`config.mk`:
```
export PLATFORM = ihp-sg13g2
export DESIGN_NAME = debug_key_ctrl
export DESIGN_NICKNAME = d
export VERILOG_FILES = /design/src/rtl/debug_key_ctrl.sv
export SDC_FILE = /design/constraint.sdc
export NUM_CORES = 1
export LEC_CHECK = 0
export CAP_MARGIN = 25
export CORE_MARGIN = 20
export CORE_UTILIZATION = 35
export DETAILED_ROUTE_END_ITERATION = 7
export DONT_BUFFER_PORTS = 1
export PLACE_DENSITY = 0.55
export SLEW_MARGIN = 10
export SYNTH_ARGS = -nofsm -noshare
export SYNTH_HDL_FRONTEND = slang
export SYNTH_SLANG_ARGS = --single-unit
```
`constraint.sdc`:
```
create_clock -name clk -period 7.5 [get_ports clk]
set_clock_uncertainty 0.1 [all_clocks]
set_input_delay 0.375 -clock clk [delete_from_list [all_inputs] [get_ports clk]]
set_output_delay 0.375 -clock clk [all_outputs]
set_load 0.02 [all_outputs]
```
`src/rtl/debug_key_ctrl.sv`:
```
// Debug key / LED / UART pad controller for the cart transceiver banks.
// Long-press detection is built only when DEBUG_KEY_CTRL_LONG_PRESS_EN is defined.
module debug_key_ctrl #(
   parameter int unsigned NUM_KEYS     = 1,
   parameter int unsigned DEBOUNCE_CYC = 74250,
   parameter int unsigned LONG_CYC     = 74250000,
   parameter int unsigned BLINK_CYC    = 18562500
) (
   input  logic                clk,
   input  logic                reset,
   output logic                cart_tran_bank0_dir,
   output logic [7:4]          cart_tran_bank0,
   output logic                cart_tran_bank3_dir,
   input  logic [7:0]          cart_tran_bank3,
   output logic                cart_tran_pin31_dir,
   input  logic                cart_tran_pin31,
   input  logic [1:0]          led_mode,
   input  logic                uart_tx,
   output logic                uart_rx,
   output logic [NUM_KEYS-1:0] key_level,
   output logic [NUM_KEYS-1:0] key_press,
   output logic [NUM_KEYS-1:0] key_release,
   output logic [NUM_KEYS-1:0] key_long
);

   localparam int unsigned DW     = $clog2(DEBOUNCE_CYC + 1);
   localparam int unsigned PERIOD = 2 * BLINK_CYC;
   localparam int unsigned BW     = $clog2(PERIOD);
   localparam int unsigned FAST_Q = BLINK_CYC / 4;

   localparam logic [DW-1:0] DEB_LAST   = DW'(DEBOUNCE_CYC - 1);
   localparam logic [BW-1:0] BLINK_LAST = BW'(PERIOD - 1);
   localparam logic [BW-1:0] BLINK_HALF = BW'(BLINK_CYC);
   localparam logic [BW-1:0] FAST_DIV   = BW'(FAST_Q);

   // Pad directions and fixed drive levels
   assign cart_tran_bank0_dir = 1'b1;
   assign cart_tran_bank3_dir = 1'b0;
   assign cart_tran_pin31_dir = 1'b0;

   logic led;
   assign cart_tran_bank0 = {1'b0, uart_tx, led, 1'b0};

   // Key pads above NUM_KEYS are deliberately ignored
   logic unused_pads;
   assign unused_pads = ^cart_tran_bank3;

   // UART RX synchroniser, idles high
   logic [1:0] rx_sync;

   always_ff @(posedge clk or posedge reset) begin
      if (reset) begin
         rx_sync <= 2'b11;
      end else begin
         rx_sync <= {rx_sync[0], cart_tran_pin31};
      end
   end

   assign uart_rx = rx_sync[1];

   // Key synchronisers carry the raw pad so the all-ones reset state reads as released
   logic [NUM_KEYS-1:0] pad_s1;
   logic [NUM_KEYS-1:0] pad_s2;
   logic [NUM_KEYS-1:0] sample;

   always_ff @(posedge clk or posedge reset) begin
      if (reset) begin
         pad_s1 <= '1;
         pad_s2 <= '1;
      end else begin
         pad_s1 <= cart_tran_bank3[NUM_KEYS-1:0];
         pad_s2 <= pad_s1;
      end
   end

   assign sample = ~pad_s2;

   // Per-key debounce: a change is accepted after DEBOUNCE_CYC consecutive differing samples
   logic [DW-1:0] deb_cnt [NUM_KEYS];

   always_ff @(posedge clk or posedge reset) begin
      if (reset) begin
         for (int unsigned k = 0; k < NUM_KEYS; k++) begin
            deb_cnt[k] <= '0;
         end
         key_level <= '0;
      end else begin
         for (int unsigned k = 0; k < NUM_KEYS; k++) begin
            if (sample[k] == key_level[k]) begin
               deb_cnt[k] <= '0;
            end else if (deb_cnt[k] == DEB_LAST) begin
               deb_cnt[k]   <= '0;
               key_level[k] <= sample[k];
            end else begin
               deb_cnt[k] <= deb_cnt[k] + DW'(1);
            end
         end
      end
   end

   // Edge pulses, one cycle after the debounced level moves
   logic [NUM_KEYS-1:0] level_q;

   always_ff @(posedge clk or posedge reset) begin
      if (reset) begin
         level_q     <= '0;
         key_press   <= '0;
         key_release <= '0;
      end else begin
         level_q     <= key_level;
         key_press   <= key_level & ~level_q;
         key_release <= ~key_level & level_q;
      end
   end

`ifdef DEBUG_KEY_CTRL_LONG_PRESS_EN
   localparam int unsigned   HW       = $clog2(LONG_CYC + 1);
   localparam logic [HW-1:0] HOLD_MAX = HW'(LONG_CYC);

   logic [HW-1:0]       hold_cnt [NUM_KEYS];
   logic [NUM_KEYS-1:0] long_hit;
   logic [NUM_KEYS-1:0] long_hit_q;

   always_comb begin
      long_hit = '0;
      for (int unsigned k = 0; k < NUM_KEYS; k++) begin
         long_hit[k] = (hold_cnt[k] == HOLD_MAX);
      end
   end

   // Hold counters saturate, so the rising edge of long_hit fires once per press
   always_ff @(posedge clk or posedge reset) begin
      if (reset) begin
         for (int unsigned k = 0; k < NUM_KEYS; k++) begin
            hold_cnt[k] <= '0;
         end
         long_hit_q <= '0;
         key_long   <= '0;
      end else begin
         for (int unsigned k = 0; k < NUM_KEYS; k++) begin
            if (!key_level[k]) begin
               hold_cnt[k] <= '0;
            end else if (!long_hit[k]) begin
               hold_cnt[k] <= hold_cnt[k] + HW'(1);
            end
         end
         long_hit_q <= long_hit;
         key_long   <= long_hit & ~long_hit_q;
      end
   end
`else
   logic unused_long_cfg;
   assign unused_long_cfg = ^LONG_CYC;
   assign key_long        = '0;
`endif

   // Free-running blink timebase, never disturbed by led_mode
   logic [BW-1:0] blink_cnt;

   always_ff @(posedge clk or posedge reset) begin
      if (reset) begin
         blink_cnt <= '0;
      end else if (blink_cnt == BLINK_LAST) begin
         blink_cnt <= '0;
      end else begin
         blink_cnt <= blink_cnt + BW'(1);
      end
   end

   logic [BW-1:0] fast_idx;
   logic          slow_phase;
   logic          fast_phase;
   logic          led_next;

   assign fast_idx   = blink_cnt / FAST_DIV;
   assign slow_phase = (blink_cnt < BLINK_HALF);
   assign fast_phase = ~fast_idx[0];

   always_comb begin
      led_next = 1'b0;
      case (led_mode)
         2'd1:    led_next = 1'b1;
         2'd2:    led_next = slow_phase;
         2'd3:    led_next = fast_phase;
         default: led_next = 1'b0;
      endcase
   end

   always_ff @(posedge clk or posedge reset) begin
      if (reset) begin
         led <= 1'b0;
      end else begin
         led <= led_next;
      end
   end

endmodule

```
==> results of run 1 <==
-- flip-flops by register name, indices dropped and copies added (netlist names) --
signal and flops:
pad_s1 1, pad_s2 1, led 1, deb_cnt 17
key_level 1, key_press 1, key_release 1, level_q 1
rx_sync 2, blink_cnt 26
-- how the worst min path moves through the flow --
| stage | start | endpoint | slack, ps | cells after the start |
|---|---|---|---|---|
| 3_3_place_gp | pad_s1$_DFF_PP1_ | pad_s2$_DFF_PP1_ | 90 | 0 |
| 2_1_floorplan | pad_s1$_DFF_PP1_ | pad_s2$_DFF_PP1_ | 80 | 0 |
| 6_report | pad_s1$_DFF_PP1_ | pad_s2$_DFF_PP1_ | 90 | 0 |
| 3_5_place_dp | pad_s1$_DFF_PP1_ | pad_s2$_DFF_PP1_ | 90 | 0 |
| 5_1_grt | pad_s1$_DFF_PP1_ | pad_s2$_DFF_PP1_ | 100 | 0 |
| 4_1_cts | pad_s1$_DFF_PP1_ | pad_s2$_DFF_PP1_ | 90 | 0 |
-- synth_stat cells, types with 4 or more instances --
cell type,n
a21o_1,9
a21oi_1,34
a221oi_1,22
a22oi_1,6
and2_1,13
and3_1,8
and4_1,5
buf_1,29
buf_2,9
buf_4,14
buf_8,7
dfrbpq_1,52
inv_1,32
mux2_1,17
nand2_1,54
nand2b_1,10
nand3_1,25
nand3b_1,7
nand4_1,21
nor2_1,72
nor2b_1,12
nor3_1,16
nor4_1,14
o21ai_1,40
or2_1,10
or3_1,7
or4_1,4
xnor2_1,50
xor2_1,12
-- power by group --
group | internal, mW | total (mW) | switching [mW]
sequential | 0.374 | 0.375 | 0.00113
clock | 0.0899 | 0.160 | 0.0696
combinational | 0.00214 | 0.00911 | 0.00690
total | 0.466 | 0.545 | 0.0776
-- critical path: cells and delay by family, from the launching register on --
kind	cells	cell delay, ps
and+or+nand+nor	2	580
AOI/OAI and AO/OA	12	3690
DFF	1	270
-- layout make-up --
cell class / instances / area share [%]
clock buffer: 9 / 2.574
inverter: 32 / 2.112
sequential: 52 / 30.89
multi-input combinational: 478 / 60.73
timing repair buffer: 33 / 2.904
tie: 6 / 0.5281
clock inverter: 4 / 0.2640
-- metrics by stage --
step           std cells  util [%]  instance area (sq um)  worst slack [ps]  hold slack (ps)
6_report             614     35.29                   8246              2738            93.92
5_1_grt              614     35.29                   8246              2209            103.3
4_1_cts              614     35.29                   8246              2733            94.46
3_5_place_dp         601     34.29                   8012              2751            85.87
3_3_place_gp         601     34.29                   8012              2800            85.62
2_1_floorplan        627         -                   8433              4424            83.58
-- kinds of logic after synthesis --
kind of cell,after synthesis
and+or+nand+nor,284
AOI/OAI and AO/OA,114
buffers and inverters,91
xor gates and xnor gates,62
DFF,52
muxes,18
other,2
-- per-layer routing --
metal / vias up / wire length, microns / global-route usage, %
Metal1: 2153 / - / -
Metal2: 1928 / 7695 / 13.31
Metal3: 105 / 6961 / 9.053
Metal4: 2 / 620 / 0.1861
Metal5: - / 36 / 0
-- layout by cell type, fill, tap and decap left out, types with 6 or more instances in the layout --
| master | instances |
|---|---|
| nor2_1 | 72 |
| nand2_1 | 54 |
| dfrbpq_1 | 52 |
| xnor2_1 | 50 |
| o21ai_1 | 40 |
| inv_1 | 36 |
| a21oi_1 | 34 |
| buf_1 | 33 |
| nand3_1 | 25 |
| a221oi_1 | 22 |
| nand4_1 | 21 |
| mux2_1 | 17 |
| nor3_1 | 16 |
| nor4_1 | 14 |
| and2_1 | 13 |
| xor2_1 | 12 |
| nor2b_1 | 12 |
| nand2b_1 | 10 |
| or2_1 | 10 |
| a21o_1 | 9 |
| buf_8 | 9 |
| and3_1 | 8 |
| or3_1 | 7 |
| nand3b_1 | 7 |
| a22oi_1 | 6 |
==> flow_summary.toml, run 1 <==
[drt]
ant_nets = 0
routed_via_density = 6.821
drtPass1Iterations = 5
post_drt_wl_per_cell_microns = 24.94
vias = 4188
drt-initial-drc-count = 292
wirelength_mm = 15.31
drc = 0

[critical_path]
rr_worst_depth = 14
crit_chain = "nand4_1 -> a221oi_1 -> o21ai_1 -> a221oi_1 -> o21ai_1 -> a21o_1 -> a221oi_1 -> a21oi_1 -> a221oi_1 -> o21ai_1 -> a221oi_1 -> nand4_1 -> a221oi_1 -> o21ai_1"
critPathMostFrequentCell = "a221oi_1"
worstReg2RegEnd = "led$_DFF_PP0_"
worst_setup_path_end_kind = "flip-flop"
reg2reg_slack_ps = 2740
critPathSlowestCell = "a221oi_1"
worstSetupStartpointType = "flip-flop"
cp_max_fo = 8
critPathKind = "reg2reg"
crit_required_ps = 7460
r2r-start = "blink_cnt[13]$_DFF_PP0_"
arrival_ps = 4730
setup.worst_path.end = "led$_DFF_PP0_"
crit_path_start = "blink_cnt[13]$_DFF_PP0_"
max_stage_delay_ps = 650

[floorplanning]
start_util_pct = 35.96
dieArea_sq_um = 38010
tapCellCount = 0
die_h_microns = 195.0
die_w_microns = 195.0
rows = 40
ios = 26
design.core.area_sq_um = 23370

[timing]
tightest_slew_ps = 639.9
slew_headroom_pct = 74.48
rsz0062_at_grt = "no"
setup_tns_ps = 0
drv_fanout = 0
fmax_mhz = 210.0
fin_crit_sh_pct = 63.49
finalCriticalPeriod_ps = 4762
setup_violations = 0
slew_viol_final = 0
hold_violations = 0

[logic_synthesis]
post-synth-top-area-cell = "dfrbpq_1"
synth_top_area_share_pct = 30.31
syn_area_per_cell_sq_um = 13.49
synth_cell_types = 38
synth_warnings = 1
synth.mux.area_fraction_pct = 3.908
synth_seq_cells = 52
syn_area_sq_um = 8404
synth_comb_area_leader = "simple AND/OR/NAND/NOR gates"
synthXorXnorAreaFrac_pct = 10.71
synthCells = 623
synth-seq-area-share_pct = 30.31
synthFlopType = "dfrbpq_1"
synth_area_leaders = "dfrbpq_1 (30%), xnor2_1 (8.6%), nor2_1 (6.2%)"
synth-simple-area-share_pct = 30.53
synth_compound_area_share_pct = 14.44

[clock_network]
cts_max_path_buffers = 2
cts.clk_slew.worst_paths_ps = 30
cts_tree = "built"
post-cts-setup-buffers = 0
cts_sinks = 52
cts_resized = 0
numCtsBuffers = 9
h-tree-depth = 3
clock-root-buffer = "buf_8"
clkLatencyLatePin_ps = 180
hold_buffers = 0

[min_path]
hold_path_class = "reg2reg"

[finish]
fillers = 1547
multi_input_area_sq_um = 5008
area_delta_synth_final_pct = -1.878
diodes = 0
seq_area_sq_um = 2547
final_nets = 626
drive_gt1_share_pct = 3.094

[run_status]
status = "finished clean"

[pwr]
peakVddDrop_mv = 1.164
p_per_area_nw_per_um2 = 66.05
leakage_nw = 970.0
total_power_mw = 0.5447

[global_route]
grt_overflow = 0
antenna_found_initial = 0
grt_pass1_wl_mm = 25.31
grt_max_degree = 9
grt_pass1_vias = 4176
grt_use_total_pct = 5.515

[placed_design]
gp_congestion = 0.4954
io_buffers = 0
hpwl_mm = 12.28

[job]
maxCapViolCount = 0
No activity file was read; power rests on OpenSTA's default activity.
==> inputs of run 2 (changes only) <==
--- a/config.mk
+++ b/config.mk
@@ -5,12 +5,13 @@
 export SDC_FILE = /design/constraint.sdc
 export NUM_CORES = 1
 export LEC_CHECK = 0
+export ABC_AREA = 1
 export CAP_MARGIN = 25
 export CORE_MARGIN = 20
 export CORE_UTILIZATION = 35
 export DETAILED_ROUTE_END_ITERATION = 7
 export DONT_BUFFER_PORTS = 1
-export PLACE_DENSITY = 0.55
+export PLACE_DENSITY = 0.57
 export SLEW_MARGIN = 10
 export SYNTH_ARGS = -nofsm -noshare
 export SYNTH_HDL_FRONTEND = slang
==> constraint.sdc (replaced) <==
create_clock -name clk -period 4.1 [get_ports clk]
set_clock_uncertainty 0.1 [all_clocks]
set_input_delay 0.205 -clock clk [delete_from_list [all_inputs] [get_ports clk]]
set_output_delay 0.205 -clock clk [all_outputs]
set_load 0.02 [all_outputs]
==> flow_summary.toml, run 2 <==
[logic_synthesis]
post-synth-top-area-cell = "dfrbpq_1"
synthFlopType = "dfrbpq_1"
syn_area_sq_um = 6828
synth-seq-area-share_pct = 37.31
synthTopCellsByCount = "nor2_1 (77), inv_1 (70), nand2_1 (70)"
syn_area_per_cell_sq_um = 12.88
synth.most_common_cell = "nor2_1"
synth_area_leaders = "dfrbpq_1 (37%), nor2_1 (8.2%), nand2_1 (7.4%)"
synth_seq_cells = 52
synthCells = 530
synth_top_area_share_pct = 37.31
synth_warnings = 1
synth_cell_types = 36

[timing]
setup_slack_ps = 363.4
hold_violations = 0
finalCriticalPeriod_ps = 3737
slew_viol_final = 0
tightest_slew_ps = 533.4
fmax_mhz = 267.6
slew_headroom_pct = 78.73
drv_fanout = 0
fin_crit_sh_pct = 91.14
setup_violations = 0

[clock_network]
clkLatencyLatePin_ps = 170
numCtsBuffers = 9
cts_tree = "built"
cts.clk_slew.worst_paths_ps = 30
cts_max_path_buffers = 2
clock-root-buffer = "buf_8"
h-tree-depth = 3
cts_sinks = 52

[critical_path]
arrival_ps = 3700
crit_path_start = "blink_cnt[10]$_DFF_PP0_"
reg2reg_slack_ps = 360
worst_setup_path_end_kind = "flip-flop"
critPathKind = "reg2reg"
worstReg2RegEnd = "led$_DFF_PP0_"
r2r-start = "blink_cnt[10]$_DFF_PP0_"
critPathMostFrequentCell = "nand2_2"
worstSetupStartpointType = "flip-flop"
max_stage_delay_ps = 200
rr_worst_depth = 49
crit_required_ps = 4060
cp_max_fo = 8
critPathSlowestCell = "dfrbpq_2"

[pwr]
p_per_area_nw_per_um2 = 133.3
peakVddDrop_mv = 0.7626
sw_frac_of_total_pct = 14.04
comb_power_share_pct = 1.7
leakage_nw = 745.2
switchingPower_mw = 0.1396
p_int_mw = 0.8537
power_frac_seq_pct = 69.1
clockPowerShare_pct = 29.2

[finish]
final_core_util_pct = 39.38
diodes = 0
area_delta_synth_final_pct = 9.248
reg_top3 = "blink_cnt x26, deb_cnt x17, rx_sync x2"
fin_cells = 592
final_nets = 604
largest_reg_flops = 26
max_flop_register = "blink_cnt"
final_cell_mix = "nor2_1 (74), inv_1 (71), nand2_1 (66), buf_1 (58), dfrbpq_1 (43)"
final_common_cell = "nor2_1"
drive_gt1_share_pct = 13.85

[global_route]
grt_use_total_pct = 4.628
grt_pass1_wl_mm = 17.78
antenna_found_initial = 0
grt_overflow = 0
grt_max_degree = 9
grt_pass1_vias = 3204

[job]
maxCapViolCount = 0

[drt]
routed_via_density = 5.588
post_drt_wl_per_cell_microns = 18.29
wl_metal2_mm = 6.242
metal3RoutedLength_mm = 4.314
ant_nets = 0
wirelength_mm = 10.83
vias = 3308
dr_wl_metal4_microns = 265
drc = 0
drtPass1Iterations = 4
drt-initial-drc-count = 126

[placed_design]
io_buffers = 0
hpwl_mm = 8.383
gp_congestion = 0.4722
place_inst = 544
dp_slack_ps = 243.2

[floorplanning]
tapCellCount = 0
die_h_microns = 179.7
rows = 36
start_util_pct = 36.04
design.core.area_sq_um = 18940
dieArea_sq_um = 32280
ios = 26
die_w_microns = 179.7

[min_path]
min_from = "led_mode[0]"
worstHoldPathCells = 2
hold_path_class = "in2reg"
holdPathEnd = "led$_DFF_PP0_"

[run_status]
status = "finished clean"
[run 2: changes by cell type after synthesis, moves of 19 or more]
cell / before / now
nand2_2: 2 / 30
o21ai_1: 40 / 15
a221oi_1: 22 / 3
xnor2_1: 50 / 30
inv_1: 32 / 70
[run 2: worst max-delay path by stage]
stage                    end  cells past startpoint
5_1_grt        led$_DFF_PP0_                     49
6_report       led$_DFF_PP0_                     49
4_1_cts        led$_DFF_PP0_                     44
3_5_place_dp   led$_DFF_PP0_                     44
3_3_place_gp   led$_DFF_PP0_                     46
2_1_floorplan  led$_DFF_PP0_                     47
[run 2: cell families (layout without fill, tap and decap cells)]
| family | after synthesis | count (layout) | synth area share [%] |
|---|---|---|---|
| compound gates | 43 | 43 | 6.190 |
| buf+inv | 93 | 151 | 9.142 |
| mux | 1 | 1 | 0.2658 |
| simple gates | 297 | 297 | 37.95 |
| other cells | 2 | 6 | 0.2126 |
| flops | 52 | 52 | 37.31 |
| xor+xnor | 42 | 42 | 8.929 |
[run 2: critical path: cells and delay by family (launching register included)]
family	cells	cell delay, ps
AOI/OAI and AO/OA	1	50
xor gates and xnor gates	1	120
and+or+nand+nor	44	2880
buffers and inverters	3	280
DFF	1	200
[run 2: power by group through the flow]
stage / combinational (mW) / clock [mW] / sequential (mW)
after floorplan: 0.0136 / 0 / 0.693
after global placement: 0.0156 / 0 / 0.693
after detailed placement: 0.0160 / 0 / 0.693
after CTS: 0.0172 / 0.299 / 0.686
after global routing: 0.0191 / 0.316 / 0.687
final: 0.0169 / 0.290 / 0.687
[run 2: what timing repair did]
item	4_1_cts	5_1_grt
setup buffers	0	33
endpoints found under the setup margin	0	1
resized for setup	0	23
hold buffers	2	0
endpoints found under the hold margin	2	0
[run 2: final cells by class]
cell class                      instances  area (sq um)
Multi-Input combinational cell        383          3667
Tie cell                                6         43.55
Fill cell                            1218         11480
Sequential cell                        52          2564
Clock buffer                            9         212.3
Clock inverter                          4         21.77
Inverter                               74         426.4
Timing Repair Buffer                   64         524.4
[run 2: stage by stage]
step	TNS [ps]	instance area [sq um]	hold slack, ps	total power [mW]
after global routing	-50.45	7459	15.73	1.022
after global placement	0	6878	84.34	0.7084
after detailed placement	0	6878	86.21	0.7089
final	0	7459	44.09	0.9940
after floorplan	0	6857	83.58	0.7063
after CTS	0	7145	27.35	1.002
[run 2: layer usage]
layer	share of wire [%]	up-vias	GRT usage (%)
Metal1	-	1820	-
Metal2	58	1429	12.01
Metal3	40	57	7.057
Metal4	2.4	2	0
Metal5	0.037	-	0
==> inputs of run 3 (changes only) <==
--- a/config.mk
+++ b/config.mk
@@ -8,10 +8,11 @@
 export ABC_AREA = 1
 export CAP_MARGIN = 25
 export CORE_MARGIN = 20
-export CORE_UTILIZATION = 35
+export CORE_UTILIZATION = 55
 export DETAILED_ROUTE_END_ITERATION = 7
 export DONT_BUFFER_PORTS = 1
-export PLACE_DENSITY = 0.57
+export PLACE_DENSITY = 0.81
+export SKIP_LAST_GASP = 1
 export SLEW_MARGIN = 10
 export SYNTH_ARGS = -nofsm -noshare
 export SYNTH_HDL_FRONTEND = slang
==> flow_summary.toml, run 3 (same netlist as run 2, synthesis figures left out) <==
[finish]
final_common_cell = "buf_1"
fillers = 618
final_cell_mix = "buf_1 (81), nor2_1 (73), inv_1 (72), nand2_1 (60), dfrbpq_1 (45)"
largest_reg_flops = 26
final_nets = 628
multi_input_area_sq_um = 3714
seq_area_sq_um = 2560
fin_cells = 616
area_delta_synth_final_pct = 11.27
reg_top3 = "blink_cnt x26, deb_cnt x17, rx_sync x2"
diodes = 0
drive_gt1_share_pct = 14.45
max_flop_register = "blink_cnt"

[critical_path]
rr_worst_depth = 48
r2r-start = "blink_cnt[15]$_DFF_PP0_"
worstReg2RegEnd = "led$_DFF_PP0_"
crit_required_ps = 4110
worst_setup_path_end_kind = "flip-flop"
cp_max_fo = 8
max_stage_delay_ps = 200
reg2reg_slack_ps = 160
critPathKind = "reg2reg"
worstSetupStartpointType = "flip-flop"
arrival_ps = 3950
critPathSlowestCell = "dfrbpq_2"
critPathMostFrequentCell = "nand2_2"

[floorplanning]
ios = 26
design.core.area_sq_um = 11740
die_h_microns = 151.4
rows = 28
tapCellCount = 0
start_util_pct = 58.18
dieArea_sq_um = 22930
die_w_microns = 151.4

[min_path]
min_from = "led_mode[1]"
hold_path_class = "in2reg"
holdPathEnd = "led$_DFF_PP0_"
worstHoldPathCells = 3

[pwr]
p_per_area_nw_per_um2 = 117.3
peakVddDrop_mv = 1.425
leakage_nw = 292.9
total_power_mw = 0.8908

[timing]
fin_crit_sh_pct = 96.19
hold_violations = 0
slew_headroom_pct = 79.19
fmax_mhz = 253.6
drv_fanout = 0
slew_viol_final = 0
setup_violations = 0
tightest_slew_ps = 521.7
finalCriticalPeriod_ps = 3944

[clock_network]
cts_max_path_buffers = 2
clock-root-buffer = "buf_4"
cts.clk_slew.worst_paths_ps = 50
h-tree-depth = 3
cts_tree = "built"
cts_sinks = 52
clkLatencyLatePin_ps = 230
numCtsBuffers = 9

[global_route]
grt_pass1_vias = 3162
grt_overflow = 0
grt_most_used_layer = "Metal2"
grt_use_total_pct = 5.987
grt_pass1_wl_mm = 16.81
metal2_usage_pct = 15.61
grt_max_degree = 9
use_metal3_pct = 9.119
antenna_found_initial = 0
gr-usage-metal4_pct = 0

[drt]
drc = 0
wirelength_mm = 11.19
routed_via_density = 5.670
drtPass1Iterations = 4
ant_nets = 0
drt-initial-drc-count = 262
post_drt_wl_per_cell_microns = 18.16
vias = 3493

[placed_design]
io_buffers = 0
gp_congestion = 0.4802
hpwl_mm = 8.038
place_inst = 533

[run_status]
status = "finished clean"

[job]
maxCapViolCount = 0
-- run 3: cell types whose count changed in the layout (fill, tap and decap cells not counted), moves of 2 or more --
cell,delta
dfrbpq_2,-2
nand2_2,+6
dfrbpq_1,+2
buf_8,-9
nand2_1,-6
buf_4,+8
buf_1,+23
-- run 3: final cells by class --
class / instances / area share, %
Clock buffer: 9 / 1.720
Sequential cell: 52 / 33.70
Multi-Input combinational cell: 383 / 48.89
Inverter: 74 / 5.589
Timing Repair Buffer: 88 / 9.243
Tie cell: 6 / 0.5732
Clock inverter: 4 / 0.2866
-- run 3: report_power, final --
part	total (mW)	switching [mW]	internal, mW
logic	0.0174	0.0127	0.00462
registers	0.684	0.00189	0.682
clock network	0.190	0.105	0.0839
-- run 3: how the worst max path moves through the flow --
stage                            startpoint            end  slack, ps  cells past startpoint
CTS                 blink_cnt[10]$_DFF_PP0_  led$_DFF_PP0_         90                     46
floorplan            blink_cnt[4]$_DFF_PP0_  led$_DFF_PP0_        760                     47
detailed placement  blink_cnt[13]$_DFF_PP0_  led$_DFF_PP0_        110                     45
global placement    blink_cnt[10]$_DFF_PP0_  led$_DFF_PP0_        220                     46
finish              blink_cnt[15]$_DFF_PP0_  led$_DFF_PP0_        160                     48
global route        blink_cnt[15]$_DFF_PP0_  led$_DFF_PP0_       -190                     42
-- run 3: worst max-delay path: cells and delay by family (launching register included) --
family / cells / cell delay (ps)
XOR/XNOR: 2 / 260
AO/OA/AOI/OAI: 1 / 50
flip-flops: 1 / 200
AND/OR/NAND/NOR: 34 / 2350
buffers and inverters: 11 / 850
-- run 3: metal layers --
layer	routed length, microns	vias to the layer above
Metal2	6412	1518
Metal5	20	-
Metal1	-	1878
Metal4	509	3
Metal3	4244	94
-- run 3: timing repair --
item,CTS,global route
setup buffers,0,69
hold buffers,3,0
resized for setup,0,30
setup endpoints to repair,0,1
hold endpoints to repair,3,0
-- run 3: metrics by stage --
step	hold slack, ps	util (%)	setup slack, ps	instance area, sq um	setup TNS (ps)
after floorplan	83.58	-	761.1	6857	0
after global placement	83.93	57.79	222.5	6782	0
after detailed placement	84.22	57.79	107.6	6782	0
after CTS	21.16	59.51	89.96	6984	0
after global routing	21.62	64.73	-187.8	7597	-187.8
final	42.83	64.73	156.2	7597	0
